==> src/rtl/srmem_feeder.sv <==
// srmem_feeder: skid-buffered burst feeder that turns a ready/valid mask stream into single-cycle memory writes.
// Build option SRFEED_PAD_EN: zero-pad bursts shorter than CAP so every burst delivers exactly CAP writes.
module srmem_feeder #(
    parameter int unsigned NUM_RDPORT = 1,
    parameter int unsigned LEN_SRMEM  = 4,
    parameter int unsigned DATA_BW    = 8
) (
    input  logic               clk,
    input  logic               rst,
    input  logic               in_valid,
    input  logic [DATA_BW-1:0] in_data,
    input  logic               in_last,
    output logic               in_ready,
    output logic               valid_din,
    output logic [DATA_BW-1:0] din,
    output logic               is_lastdin,
    input  logic               wrfull,
    input  logic               wrend,
    output logic               busy,
    output logic               ovf
);
    localparam int unsigned       CAP      = NUM_RDPORT * LEN_SRMEM;
    localparam int unsigned       CNT_BW   = $clog2(CAP) + 1;
    localparam logic [CNT_BW-1:0] CNT_LAST = CNT_BW'(CAP - 1);
    localparam logic [CNT_BW-1:0] CNT_MAX  = CNT_BW'(CAP);

`ifdef SRFEED_PAD_EN
    typedef enum logic [2:0] {S_IDLE, S_STREAM, S_DROP, S_WAIT_END, S_PAD} state_t;
`else
    typedef enum logic [1:0] {S_IDLE, S_STREAM, S_DROP, S_WAIT_END} state_t;
`endif

    state_t             r_state;
    state_t             w_state_nxt;
    logic [DATA_BW-1:0] r_data0;
    logic [DATA_BW-1:0] r_data1;
    logic               r_last0;
    logic               r_last1;
    logic [1:0]         r_occ;
    logic [1:0]         w_occ_nxt;
    logic [CNT_BW-1:0]  r_cnt;
    logic               r_ovf;
    logic               r_in_ready;
    logic               r_got_last;

    logic               w_xfer;
    logic               w_push;
    logic               w_pop;
    logic               w_flush;
    logic               w_cnt_clr;
    logic               w_ovf_set;
    logic               w_ovf_clr;
    logic               w_end;
    logic               w_valid_din;
    logic               w_is_last;
    logic [DATA_BW-1:0] w_din;
    logic               w_got_last_nxt;
    logic               w_ready_nxt;

    assign w_xfer = in_valid & r_in_ready;

    always_ff @(posedge clk or negedge rst) begin
        if (!rst) begin
            r_state <= S_IDLE;
        end else begin
            r_state <= w_state_nxt;
        end
    end

    // Next state, write issue and skid control
    always_comb begin
        w_state_nxt = r_state;
        w_valid_din = 1'b0;
        w_din       = '0;
        w_is_last   = 1'b0;
        w_push      = 1'b0;
        w_pop       = 1'b0;
        w_flush     = 1'b0;
        w_cnt_clr   = 1'b0;
        w_ovf_set   = 1'b0;
        w_ovf_clr   = 1'b0;
        w_end       = 1'b0;
        case (r_state)
            S_IDLE: begin
                if (w_xfer) begin
                    w_push      = 1'b1;
                    w_cnt_clr   = 1'b1;
                    w_ovf_clr   = 1'b1;
                    w_state_nxt = S_STREAM;
                end
            end
            S_STREAM: begin
                w_push = w_xfer;
                if (r_occ != 2'd0 && !wrfull) begin
                    w_valid_din = 1'b1;
                    w_pop       = 1'b1;
                    w_din       = r_data0;
                    if (r_cnt == CNT_LAST && !r_last0) begin
                        // Capacity reached mid-burst: the rest of the burst is discarded
                        w_is_last   = 1'b1;
                        w_ovf_set   = 1'b1;
                        w_flush     = 1'b1;
                        w_push      = 1'b0;
                        w_state_nxt = (r_got_last || (w_xfer && in_last)) ? S_WAIT_END : S_DROP;
                    end else if (r_last0) begin
`ifdef SRFEED_PAD_EN
                        if (r_cnt == CNT_LAST) begin
                            w_is_last   = 1'b1;
                            w_state_nxt = S_WAIT_END;
                        end else begin
                            w_state_nxt = S_PAD;
                        end
`else
                        w_is_last   = 1'b1;
                        w_state_nxt = S_WAIT_END;
`endif
                    end
                end
            end
            S_DROP: begin
                if (w_xfer && in_last) begin
                    w_state_nxt = S_WAIT_END;
                end
            end
            S_WAIT_END: begin
                if (wrend) begin
                    w_cnt_clr   = 1'b1;
                    w_end       = 1'b1;
                    w_state_nxt = S_IDLE;
                end
            end
`ifdef SRFEED_PAD_EN
            S_PAD: begin
                if (!wrfull) begin
                    w_valid_din = 1'b1;
                    if (r_cnt == CNT_LAST) begin
                        w_is_last   = 1'b1;
                        w_state_nxt = S_WAIT_END;
                    end
                end
            end
`endif
            default: w_state_nxt = S_IDLE;
        endcase
    end

    // Occupancy and registered ready look-ahead
    always_comb begin
        w_occ_nxt = r_occ;
        if (w_flush) begin
            w_occ_nxt = 2'd0;
        end else if (w_push && !w_pop) begin
            w_occ_nxt = r_occ + 2'd1;
        end else if (!w_push && w_pop) begin
            w_occ_nxt = r_occ - 2'd1;
        end
        w_got_last_nxt = w_end ? 1'b0 : (r_got_last | (w_xfer & in_last));
        w_ready_nxt    = !w_got_last_nxt &&
                         ((w_state_nxt == S_IDLE) || (w_state_nxt == S_DROP) ||
                          ((w_state_nxt == S_STREAM) && (w_occ_nxt != 2'd2)));
    end

    always_ff @(posedge clk or negedge rst) begin
        if (!rst) begin
            r_occ      <= 2'd0;
            r_data0    <= '0;
            r_data1    <= '0;
            r_last0    <= 1'b0;
            r_last1    <= 1'b0;
            r_cnt      <= '0;
            r_ovf      <= 1'b0;
            r_in_ready <= 1'b0;
            r_got_last <= 1'b0;
        end else begin
            r_occ      <= w_occ_nxt;
            r_in_ready <= w_ready_nxt;
            r_got_last <= w_got_last_nxt;
            if (!w_flush) begin
                case ({w_push, w_pop})
                    2'b10: begin
                        if (r_occ == 2'd0) begin
                            r_data0 <= in_data;
                            r_last0 <= in_last;
                        end else begin
                            r_data1 <= in_data;
                            r_last1 <= in_last;
                        end
                    end
                    2'b01: begin
                        r_data0 <= r_data1;
                        r_last0 <= r_last1;
                    end
                    2'b11: begin
                        if (r_occ == 2'd1) begin
                            r_data0 <= in_data;
                            r_last0 <= in_last;
                        end else begin
                            r_data0 <= r_data1;
                            r_last0 <= r_last1;
                            r_data1 <= in_data;
                            r_last1 <= in_last;
                        end
                    end
                    default: ;
                endcase
            end
            if (w_cnt_clr) begin
                r_cnt <= '0;
            end else if (w_valid_din && r_cnt != CNT_MAX) begin
                r_cnt <= r_cnt + CNT_BW'(1);
            end
            if (w_ovf_clr) begin
                r_ovf <= 1'b0;
            end else if (w_ovf_set) begin
                r_ovf <= 1'b1;
            end
        end
    end

    assign in_ready   = r_in_ready;
    assign valid_din  = w_valid_din;
    assign din        = w_din;
    assign is_lastdin = w_is_last;
    assign busy       = (r_state != S_IDLE);
    assign ovf        = r_ovf;

endmodule
==> config.mk <==
export PLATFORM = asap7
export DESIGN_NAME = srmem_feeder
export DESIGN_NICKNAME = d
export VERILOG_FILES = /design/src/rtl/srmem_feeder.sv
export SDC_FILE = /design/constraint.sdc
export NUM_CORES = 1
export LEC_CHECK = 0
export BUFFER_PORTS_ARGS = -buffer_cell BUFx2_ASAP7_75t_R
export CAP_MARGIN = 20
export CORE_ASPECT_RATIO = 1.4
export CORE_MARGIN = 1
export CORE_UTILIZATION = 58
export CORNER = TC
export DETAILED_ROUTE_END_ITERATION = 6
export HOLD_SLACK_MARGIN = 5.0
export PLACE_DENSITY = 0.82
export SLEW_MARGIN = 20
export SYNTH_ARGS = -nofsm -noshare
export SYNTH_HDL_FRONTEND = slang
export SYNTH_SLANG_ARGS = --single-unit
==> constraint.sdc <==
# times in ps, capacitances in fF
create_clock -name clk -period 570 [get_ports clk]
set_input_delay 0 -clock clk [delete_from_list [all_inputs] [get_ports clk]]
set_output_delay 0 -clock clk [all_outputs]
set_load 0.5 [all_outputs]
==> impl_metrics.json, run 1 <==
{
  "route.detailed.drc": 0,
  "setup.worst_path.class": "reg -> reg",
  "drt_wl_total_um": 471,
  "total_power_mw": 0.3302,
  "syn-cell-area_um2": 24.61,
  "clock-sinks": 28,
  "run_status": "complete, no violations",
  "critical-path-max-stage-delay_ps": 107,
  "layout-drive-gt1-share": 0.4549,
  "synth_top_flop_cell": "DFFASRHQNx1",
  "leakage_nw": 21.04,
  "vdd_ir_drop_max_uv": 5534,
  "area.growth.synth_to_final_pct": 27.61,
  "top_usage_layer": "M3",
  "grt.m2_usage": 0.1570,
  "wl_m4_um": 34,
  "numPortBuffers": 26,
  "avgRoutedWirePerCell_um": 1.514,
  "cts_root_buf": "BUFx2",
  "critPathMaxFanout": 18,
  "first_pass_iters": 2,
  "slew-limit-headroom": 0.5028,
  "via_per_inst": 6.068,
  "floorplan.initialDensity": 0.5969,
  "place.detailed.instances": 266,
  "finalSetupViolCount": 0,
  "grt_use_m3": 0.1866,
  "synth_seq_cells": 28,
  "h-tree-depth": 1,
  "floorplan.core_area_um2": 41.23,
  "critical_path_arrival_ps": 464,
  "layout_min_cycle_time_ps": 423.1,
  "fin_cells": 311,
  "critPathCapture": "r_data0[0]$_DFFE_PN0P_",
  "rows": 28,
  "rsz0062_at_grt": "false",
  "critical_path.cell_chain": "AOI211x1, NAND2x2, AO21x1, OA21x2, AO22x2",
  "gr-total-overflow": 0,
  "cts_resized": 0,
  "design.final.nets": 270,
  "worstReg2RegStart": "r_occ[0]$_DFF_PN0_",
  "gr-usage-all-layers": 0.08141,
  "cts_tree": "built",
  "wl_m2_um": 145,
  "clkTransAtPathRegs_ps": 47,
  "worst-endpoint-required_ps": 611,
  "die_h_um": 9.707,
  "insertedDiodeCount": 0,
  "ys_top_cells_by_area": "DFFASRHQNx1, OA21x2, NAND2x1",
  "syn-mean-instance-area_um2": 0.1465,
  "m3_routed_length_um": 276,
  "final_antenna_net_count": 0,
  "ys.warnings.count": 1,
  "ys_seq_area_frac": 0.4313,
  "finalSetupTns_ps": 0,
  "synth.cells.most_frequent": "DFFASRHQNx1, OA21x2, NAND2x1",
  "cp-startpoint": "r_occ[0]$_DFF_PN0_",
  "gp_congestion": 0.5270,
  "synth_largest_type_area_fraction": 0.4313,
  "numCtsBuffers": 3,
  "clk_path_buf_depth": 2,
  "place.detailed.hpwl_um": 328.3,
  "insertion_delay_ps": 52,
  "maxSlewViolCount": 0,
  "globalRoutem4Util": 0.02117,
  "setup.reg_to_reg.worst_slack_ps": 147,
  "netlist_instances": 168,
  "boundary_pin_count": 27,
  "fp.dieW_um": 7.505,
  "timing.reg2reg.worst_path_depth": 5,
  "fp.dieArea_um2": 72.85,
  "critical_path.startpoint_type": "register",
  "worst_clock_skew_ps": 4.918,
  "async_flop_share": 1.000,
  "max_cap_viol_count": 0,
  "timing.fmax_ghz": 2.363,
  "final-hold-violation-count": 0,
  "num_vias": 1887,
  "timing_worst_slew_pin_value_ps": 159.1,
  "slowest_stage_cell_on_the_critical_path": "DFFASRHQNx1",
  "grt_start_max_net_pins": 29,
  "via_count_of_the_first_global_routing_pass": 1791,
  "power-per-cell-area_nw_per_um2": 10510,
  "worst_hold_path_class": "in -> async",
  "grt_pass1_wl_um": 796,
  "fillers": 207,
  "timing.rr.end": "r_data0[0]$_DFFE_PN0P_",
  "detail_route.iter0.violations": 20,
  "utilization": 0.7617,
  "fin_crit_sh": 0.7423,
  "critPathCaptureType": "register",
  "synth_top_area_cell": "DFFASRHQNx1",
  "synth.most_common_cell": "DFFASRHQNx1",
  "post_synth_num_cell_types": 30
}
-- metal layers --
| metal | part of all wire | up-vias |
|---|---|---|
| M3 | 0.59 | 105 |
| M2 | 0.31 | 1047 |
| M1 | - | 715 |
| M7 | 0 | - |
| M6 | 0 | 0 |
| M4 | 0.072 | 20 |
| M5 | 0.032 | 0 |
-- through the flow --
step | hold slack, ps | cell area [um2] | setup slack, ps
CTS | 6.079 | 31.41 | 151.3
global placement | 23.20 | 28.02 | 164.4
detailed placement | 24.13 | 28.02 | 152.2
finish | 4.054 | 31.41 | 146.9
global route | 8.040 | 31.41 | 131.3
floorplan | -21.16 | 25.79 | 277.4
-- final cells by class --
class                      count  area (um2)  area share
multi-input combinational    112       11.94      0.3802
sequential                    28       10.61      0.3380
timing repair buffer          67       4.884      0.1555
tap                           56       1.633     0.05200
tie                           28       1.225     0.03900
inverter                      16      0.7144     0.02275
clock buffer                   4      0.3937     0.01253
-- where the power goes --
part	total, mW	internal [mW]	switching, mW	leakage (nW)
sequential	0.129	0.0975	0.0320	5.07
combinational	0.172	0.0897	0.0824	15.5
clock	0.0286	0.0114	0.0172	0.443
total	0.330	0.199	0.132	21.0
-- timing repair --
| action | in CTS | in global routing |
|---|---|---|
| endpoints found under the hold margin | 52 | 0 |
| hold buffers | 41 | 0 |
| setup buffers | 0 | 0 |
| setup endpoints to repair | 0 | 0 |
-- logic make-up after synthesis --
kind of cell           share of synthesized area
AO/OA/AOI/OAI                             0.2861
XOR/XNOR                                0.006517
buffers and inverters                    0.08175
flip-flops                                0.4313
other                                   0.001777
AND/OR/NAND/NOR                           0.1925
-- sequential cells by signal, summed over array words and instances, names as in the netlist --
register / count
ovf: 1
r_state: 2
r_last0: 1
r_occ: 2
r_got_last: 1
r_cnt: 3
r_data0: 8
r_last1: 1
r_data1: 8
in_ready: 1
-- worst min-delay path by stage --
| stage | slack, ps | cells after the start | end |
|---|---|---|---|
| 4_1_cts | 6 | 4 | r_cnt[0]$_DFFE_PN0P_ |
| 5_1_grt | 8 | 4 | r_cnt[2]$_DFFE_PN0P_ |
| 2_1_floorplan | -21 | 0 | in_ready$_DFF_PN0_ |
| 3_5_place_dp | 24 | 1 | r_cnt[2]$_DFFE_PN0P_ |
| 6_report | 4 | 4 | r_state[1]$_DFF_PN0_ |
| 3_3_place_gp | 23 | 1 | r_cnt[0]$_DFFE_PN0P_ |
-- critical path, delay by kind of cell, from the launching register on --
family / cells / cell delay [ps]
flops: 1 / 107
compound gates: 4 / 229
simple gates: 1 / 72
-- placed cells by master, fill, tap and decap left out --
master        n
NAND2x1      26
XNOR2x2       1
TIEHIx1      28
AO211x2       1
OAI22x1       2
INVx2         1
OAI21x1       5
INVx1        15
OR4x1         1
OR3x1         4
AND4x1        1
NAND3x1       1
AO21x1        6
AND3x1        2
BUFx8         1
AND2x2        3
AO22x2        1
AOI211x1      1
OA21x2       27
BUFx2        70
AOI22x1       8
AO31x2        2
OA211x2       6
DFFASRHQNx1  28
OR2x2         2
NAND2x2       1
OR5x1         1
NOR2x1       10
Note: power is estimated with default switching activity, not from simulation.
==> run 2, diff against run 1 <==
--- a/config.mk
+++ b/config.mk
@@ -9,11 +9,11 @@
 export CAP_MARGIN = 20
 export CORE_ASPECT_RATIO = 1.4
 export CORE_MARGIN = 1
-export CORE_UTILIZATION = 58
+export CORE_UTILIZATION = 52
 export CORNER = TC
 export DETAILED_ROUTE_END_ITERATION = 6
 export HOLD_SLACK_MARGIN = 5.0
-export PLACE_DENSITY = 0.82
+export PLACE_DENSITY = 0.78
 export SLEW_MARGIN = 20
 export SYNTH_ARGS = -nofsm -noshare
 export SYNTH_HDL_FRONTEND = slang
==> constraint.sdc (replaced) <==
# times in ps, capacitances in fF
create_clock -name clk -period 380 [get_ports clk]
set_input_delay 0 -clock clk [delete_from_list [all_inputs] [get_ports clk]]
set_output_delay 0 -clock clk [all_outputs]
set_load 0.5 [all_outputs]
==> impl_metrics.json, run 2 (synthesis gave the netlist of run 1 again) <==
{
  "via_per_inst": 5.994,
  "insertion_delay_ps": 53,
  "finalSetupTns_ps": 0,
  "h-tree-depth": 1,
  "gr-total-overflow": 0,
  "worst_hold_path_class": "in -> async",
  "die_h_um": 10.14,
  "setup.reg_to_reg.worst_slack_ps": 30,
  "cts_tree": "built",
  "dpl_cell_area_um2": 28.52,
  "area.growth.synth_to_final_pct": 29.21,
  "design.final.nets": 275,
  "clk_path_buf_depth": 2,
  "setup_ws_ps": 29.57,
  "worstReg2RegStart": "r_state[0]$_DFF_PN0_",
  "power-per-cell-area_nw_per_um2": 15650,
  "fin_cells": 318,
  "numPortBuffers": 26,
  "drt_wl_total_um": 483,
  "place.detailed.hpwl_um": 345.8,
  "finalSetupViolCount": 0,
  "multi_input_comb_area_um2": 11.94,
  "leakage_nw": 21.57,
  "critical_path_arrival_ps": 389,
  "place.detailed.instances": 273,
  "timing.rr.end": "r_data1[7]$_DFFE_PN0P_",
  "fp.dieW_um": 7.814,
  "critPathMaxFanout": 18,
  "avgRoutedWirePerCell_um": 1.519,
  "floorplan.initialDensity": 0.5440,
  "gr-usage-all-layers": 0.08154,
  "layout.area.seq_um2": 10.61,
  "final-hold-violation-count": 0,
  "layout-drive-gt1-share": 0.4654,
  "worst_clock_skew_ps": 5.285,
  "worst-endpoint-required_ps": 419,
  "vdd_ir_drop_max_uv": 7978,
  "numCtsBuffers": 3,
  "maxSlewViolCount": 0,
  "rsz0062_at_grt": "false",
  "grt_pass1_wl_um": 836,
  "rows": 29,
  "max_cap_viol_count": 0,
  "insertedDiodeCount": 0,
  "design_area_um2": 31.80,
  "run_status": "complete, no violations",
  "fp.dieArea_um2": 79.23,
  "num_vias": 1906,
  "boundary_pin_count": 27,
  "fin_crit_sh": 0.9222,
  "timing.reg2reg.worst_path_depth": 5,
  "final_antenna_net_count": 0,
  "timing_worst_slew_pin_value_ps": 160.5,
  "slew-limit-headroom": 0.4985,
  "floorplan.core_area_um2": 45.24,
  "route.detailed.drc": 0,
  "clkTransAtPathRegs_ps": 49,
  "clock-sinks": 28,
  "pre_cts_ws_ps": 57.11,
  "fillers": 225,
  "layout.cells.most_common_list": "BUFx2, DFFASRHQNx1, TIEHIx1",
  "timing.fmax_ghz": 2.854,
  "top_regs": "r_data0 x8, r_data1 x8, r_cnt x3",
  "cts_root_buf": "BUFx2",
  "critPathCaptureType": "register",
  "layout_min_cycle_time_ps": 350.4,
  "layout.cells.most_common": "BUFx2",
  "setup.worst_path.class": "reg -> reg",
  "post-cts-setup-buffer-count": 0,
  "gp_congestion": 0.5092,
  "grt_start_max_net_pins": 29,
  "via_count_of_the_first_global_routing_pass": 1872,
  "first_pass_iters": 2,
  "detail_route.iter0.violations": 57,
  "critical_path.startpoint_type": "register"
}
-- run 2: cell types whose count changed in the layout (fill, tap and decap cells not counted), sizes merged --
cell,delta
BUF,+4
INV,+1
-- run 2: layout make-up --
type	count	area share
multi-input cells	112	0.3755
clock buffers	3	0.006878
repair buffers	72	0.1674
clock inverters	1	0.002293
flip-flops and latches	28	0.3338
well taps	58	0.05319
inverters	16	0.02247
tie cells	28	0.03851
-- run 2: power by group --
part	switching [mW]	internal, mW
Combinational	0.136	0.141
Sequential	0.0381	0.146
Clock	0.0268	0.00942
Total	0.201	0.297
-- run 2: critical path: stages, from the launching register on --
cell and delay, ps:
DFFASRHQNx1 87, AOI211x1 63, OR2x2 38, AO21x1 81, OA21x2 45, BUFx2 18
-- run 2: per-stage QoR --
stage	power [mW]	hold WS (ps)	utilization
4_1_cts	0.4975	5.618	0.7029
3_5_place_dp	0.4413	24.95	0.6304
6_report	0.4978	5.171	0.7029
3_3_place_gp	0.4359	23.53	0.6304
2_1_floorplan	0.4124	-21.16	-
5_1_grt	0.5170	6.126	0.7029
-- run 2: worst max-delay path by stage --
stage / from / to / cells past startpoint
floorplan: r_occ[1]$_DFF_PN0_ / r_data0[4]$_DFFE_PN0P_ / 8
global placement: r_state[0]$_DFF_PN0_ / r_data1[2]$_DFFE_PN0P_ / 4
detailed placement: r_state[0]$_DFF_PN0_ / r_data1[2]$_DFFE_PN0P_ / 4
CTS: r_state[0]$_DFF_PN0_ / r_data1[2]$_DFFE_PN0P_ / 5
global route: r_state[0]$_DFF_PN0_ / r_data1[6]$_DFFE_PN0P_ / 5
finish: r_state[0]$_DFF_PN0_ / r_data1[7]$_DFFE_PN0P_ / 5
-- run 2: what timing repair did --
| item | 4_1_cts | 5_1_grt |
|---|---|---|
| hold endpoints to repair | 52 | 0 |
| hold buffers | 41 | 0 |
| gates resized for setup | 0 | 0 |
-- run 2: metal layers --
metal	global-route usage	wire, um
M6	0	0
M5	0.01948	13
M3	0.1885	267
M7	0	0
M4	0.01836	49
M2	0.1653	152
==> run 3, diff against run 2 <==
--- a/config.mk
+++ b/config.mk
@@ -13,8 +13,7 @@
 export CORNER = TC
 export DETAILED_ROUTE_END_ITERATION = 6
 export HOLD_SLACK_MARGIN = 5.0
-export PLACE_DENSITY = 0.78
-export SLEW_MARGIN = 20
+export PLACE_DENSITY = 0.87
 export SYNTH_ARGS = -nofsm -noshare
 export SYNTH_HDL_FRONTEND = slang
 export SYNTH_SLANG_ARGS = --single-unit
==> impl_metrics.json, run 3 (synthesis gave the netlist of run 1 again) <==
{
  "run_status": "complete, no violations",
  "leakage_nw": 21.75,
  "area.growth.synth_to_final_pct": 29.56,
  "clkTransAtPathRegs_ps": 49,
  "timing.fmax_ghz": 3.076,
  "avgRoutedWirePerCell_um": 1.533,
  "h-tree-depth": 1,
  "critPathCaptureType": "register",
  "worst_clock_skew_ps": 5.194,
  "detail_route.iter0.violations": 31,
  "insertion_delay_ps": 54,
  "layout_min_cycle_time_ps": 325.1,
  "critical_path_arrival_ps": 360,
  "layout.cells.most_common": "BUFx2",
  "top_usage_layer": "M2",
  "die_h_um": 10.14,
  "clock-sinks": 28,
  "final_antenna_net_count": 0,
  "critical-path-max-stage-delay_ps": 85,
  "gr-total-overflow": 0,
  "timing.rr.end": "r_data0[5]$_DFFE_PN0P_",
  "critPathMaxFanout": 17,
  "timing.reg2reg.worst_path_depth": 6,
  "globalRoutem4Util": 0.01566,
  "num_vias": 1873,
  "critical_path.startpoint_type": "register",
  "first_pass_iters": 2,
  "setup.worst_path.class": "reg -> reg",
  "rsz0062_at_grt": "false",
  "cts_tree": "built",
  "grt_use_m3": 0.1728,
  "cts_resized": 0,
  "cts_root_buf": "BUFx2",
  "slew-limit-headroom": 0.5529,
  "worst_hold_path_class": "in -> async",
  "boundary_pin_count": 27,
  "layout.cells.most_common_list": "BUFx2, DFFASRHQNx1, TIEHIx1",
  "maxSlewViolCount": 0,
  "fin_crit_sh": 0.8555,
  "fp.dieW_um": 7.814,
  "grt_start_max_net_pins": 29,
  "clk_path_buf_depth": 2,
  "numCtsBuffers": 3,
  "final-hold-violation-count": 0,
  "route.detailed.drc": 0,
  "design.final.nets": 276,
  "numPortBuffers": 26,
  "max_cap_viol_count": 0,
  "worst-endpoint-required_ps": 415,
  "timing_worst_slew_pin_value_ps": 143.1,
  "m3_routed_length_um": 258,
  "place.detailed.hpwl_um": 329.3,
  "gp_congestion": 0.5020,
  "via_count_of_the_first_global_routing_pass": 1787,
  "grt.m2_usage": 0.1798,
  "critical_path.cell_chain": "AOI211x1, NAND2x2, AO21x1, BUFx3, NAND2x1, AOI22x1",
  "finalSetupViolCount": 0,
  "slowest_stage_cell_on_the_critical_path": "DFFASRHQNx1",
  "wl_m4_um": 42,
  "top_regs": "r_data0 x8, r_data1 x8, r_cnt x3",
  "wl_m2_um": 174,
  "insertedDiodeCount": 0,
  "utilization": 0.7048,
  "via_per_inst": 5.871,
  "floorplan.initialDensity": 0.5440,
  "worstReg2RegStart": "r_state[0]$_DFF_PN0_",
  "critPathCapture": "r_data0[5]$_DFFE_PN0P_",
  "setup.reg_to_reg.worst_slack_ps": 55,
  "finalSetupTns_ps": 0,
  "drt_wl_total_um": 489,
  "post-cts-setup-buffer-count": 0,
  "layout-drive-gt1-share": 0.4674,
  "rows": 29,
  "grt_pass1_wl_um": 807,
  "power-per-cell-area_nw_per_um2": 15670,
  "fp.dieArea_um2": 79.23,
  "gr-usage-all-layers": 0.08115,
  "vdd_ir_drop_max_uv": 6400,
  "cp-startpoint": "r_state[0]$_DFF_PN0_",
  "floorplan.core_area_um2": 45.24
}
[run 3: cell types whose count changed in the layout (fill, tap and decap cells not counted)]
| cell | delta |
|---|---|
| BUFx3 | +1 |
[run 3: how the worst min path moves through the flow]
stage            start             endpoint  slack (ps)
5_1_grt        in_last  r_last0$_DFFE_PN0P_           5
3_5_place_dp       rst   r_occ[0]$_DFF_PN0_          25
6_report           rst   r_occ[0]$_DFF_PN0_           4
4_1_cts        in_last  r_last0$_DFFE_PN0P_           6
3_3_place_gp       rst   r_occ[0]$_DFF_PN0_          25
2_1_floorplan      rst   in_ready$_DFF_PN0_         -21
[run 3: per-layer routing]
layer | up-vias | part of all wire
M5 | 0 | 0.029
M2 | 1023 | 0.36
M1 | 727 | -
M6 | 0 | 0
M3 | 104 | 0.53
M4 | 19 | 0.086
M7 | - | 0
[run 3: repair_timing]
action / 4_1_cts / 5_1_grt
endpoints found under the setup margin: 0 / 0
hold buffers: 41 / 0
endpoints found under the hold margin: 52 / 0
[run 3: where the power goes]
group | total, mW | switching (mW) | leakage, nW | internal, mW
registers | 0.185 | 0.0389 | 5.07 | 0.146
clock network | 0.0372 | 0.0278 | 0.281 | 0.00942
logic | 0.278 | 0.135 | 16.4 | 0.142
[run 3: critical path: cells and delay by family (launching register included)]
family	cells	cell delay, ps
AOI/OAI and AO/OA	3	136
buffers and inverters	1	42
DFF	1	85
and+or+nand+nor	2	38
[run 3: stage by stage]
stage               std cells  hold slack (ps)  setup slack, ps  power [mW]  instance area, um2
floorplan                 195           -21.16            87.41      0.4124               25.79
global placement          274            25.26            72.96      0.4364               28.61
detailed placement        274            25.17            66.00      0.4410               28.61
CTS                       319            5.628            58.46      0.4967               31.89
global route              319            5.123            45.81      0.5181               31.89
finish                    319            3.553            54.91      0.4998               31.89
[run 3: cell type report]
class | instances | area, um2
inverter | 16 | 0.7144
multi-input combinational | 112 | 11.94
clock inverter | 1 | 0.07290
timing repair buffer | 73 | 5.409
tap | 58 | 1.691
clock buffer | 3 | 0.2187
tie | 28 | 1.225
sequential | 28 | 10.61
fill | 239 | 13.36
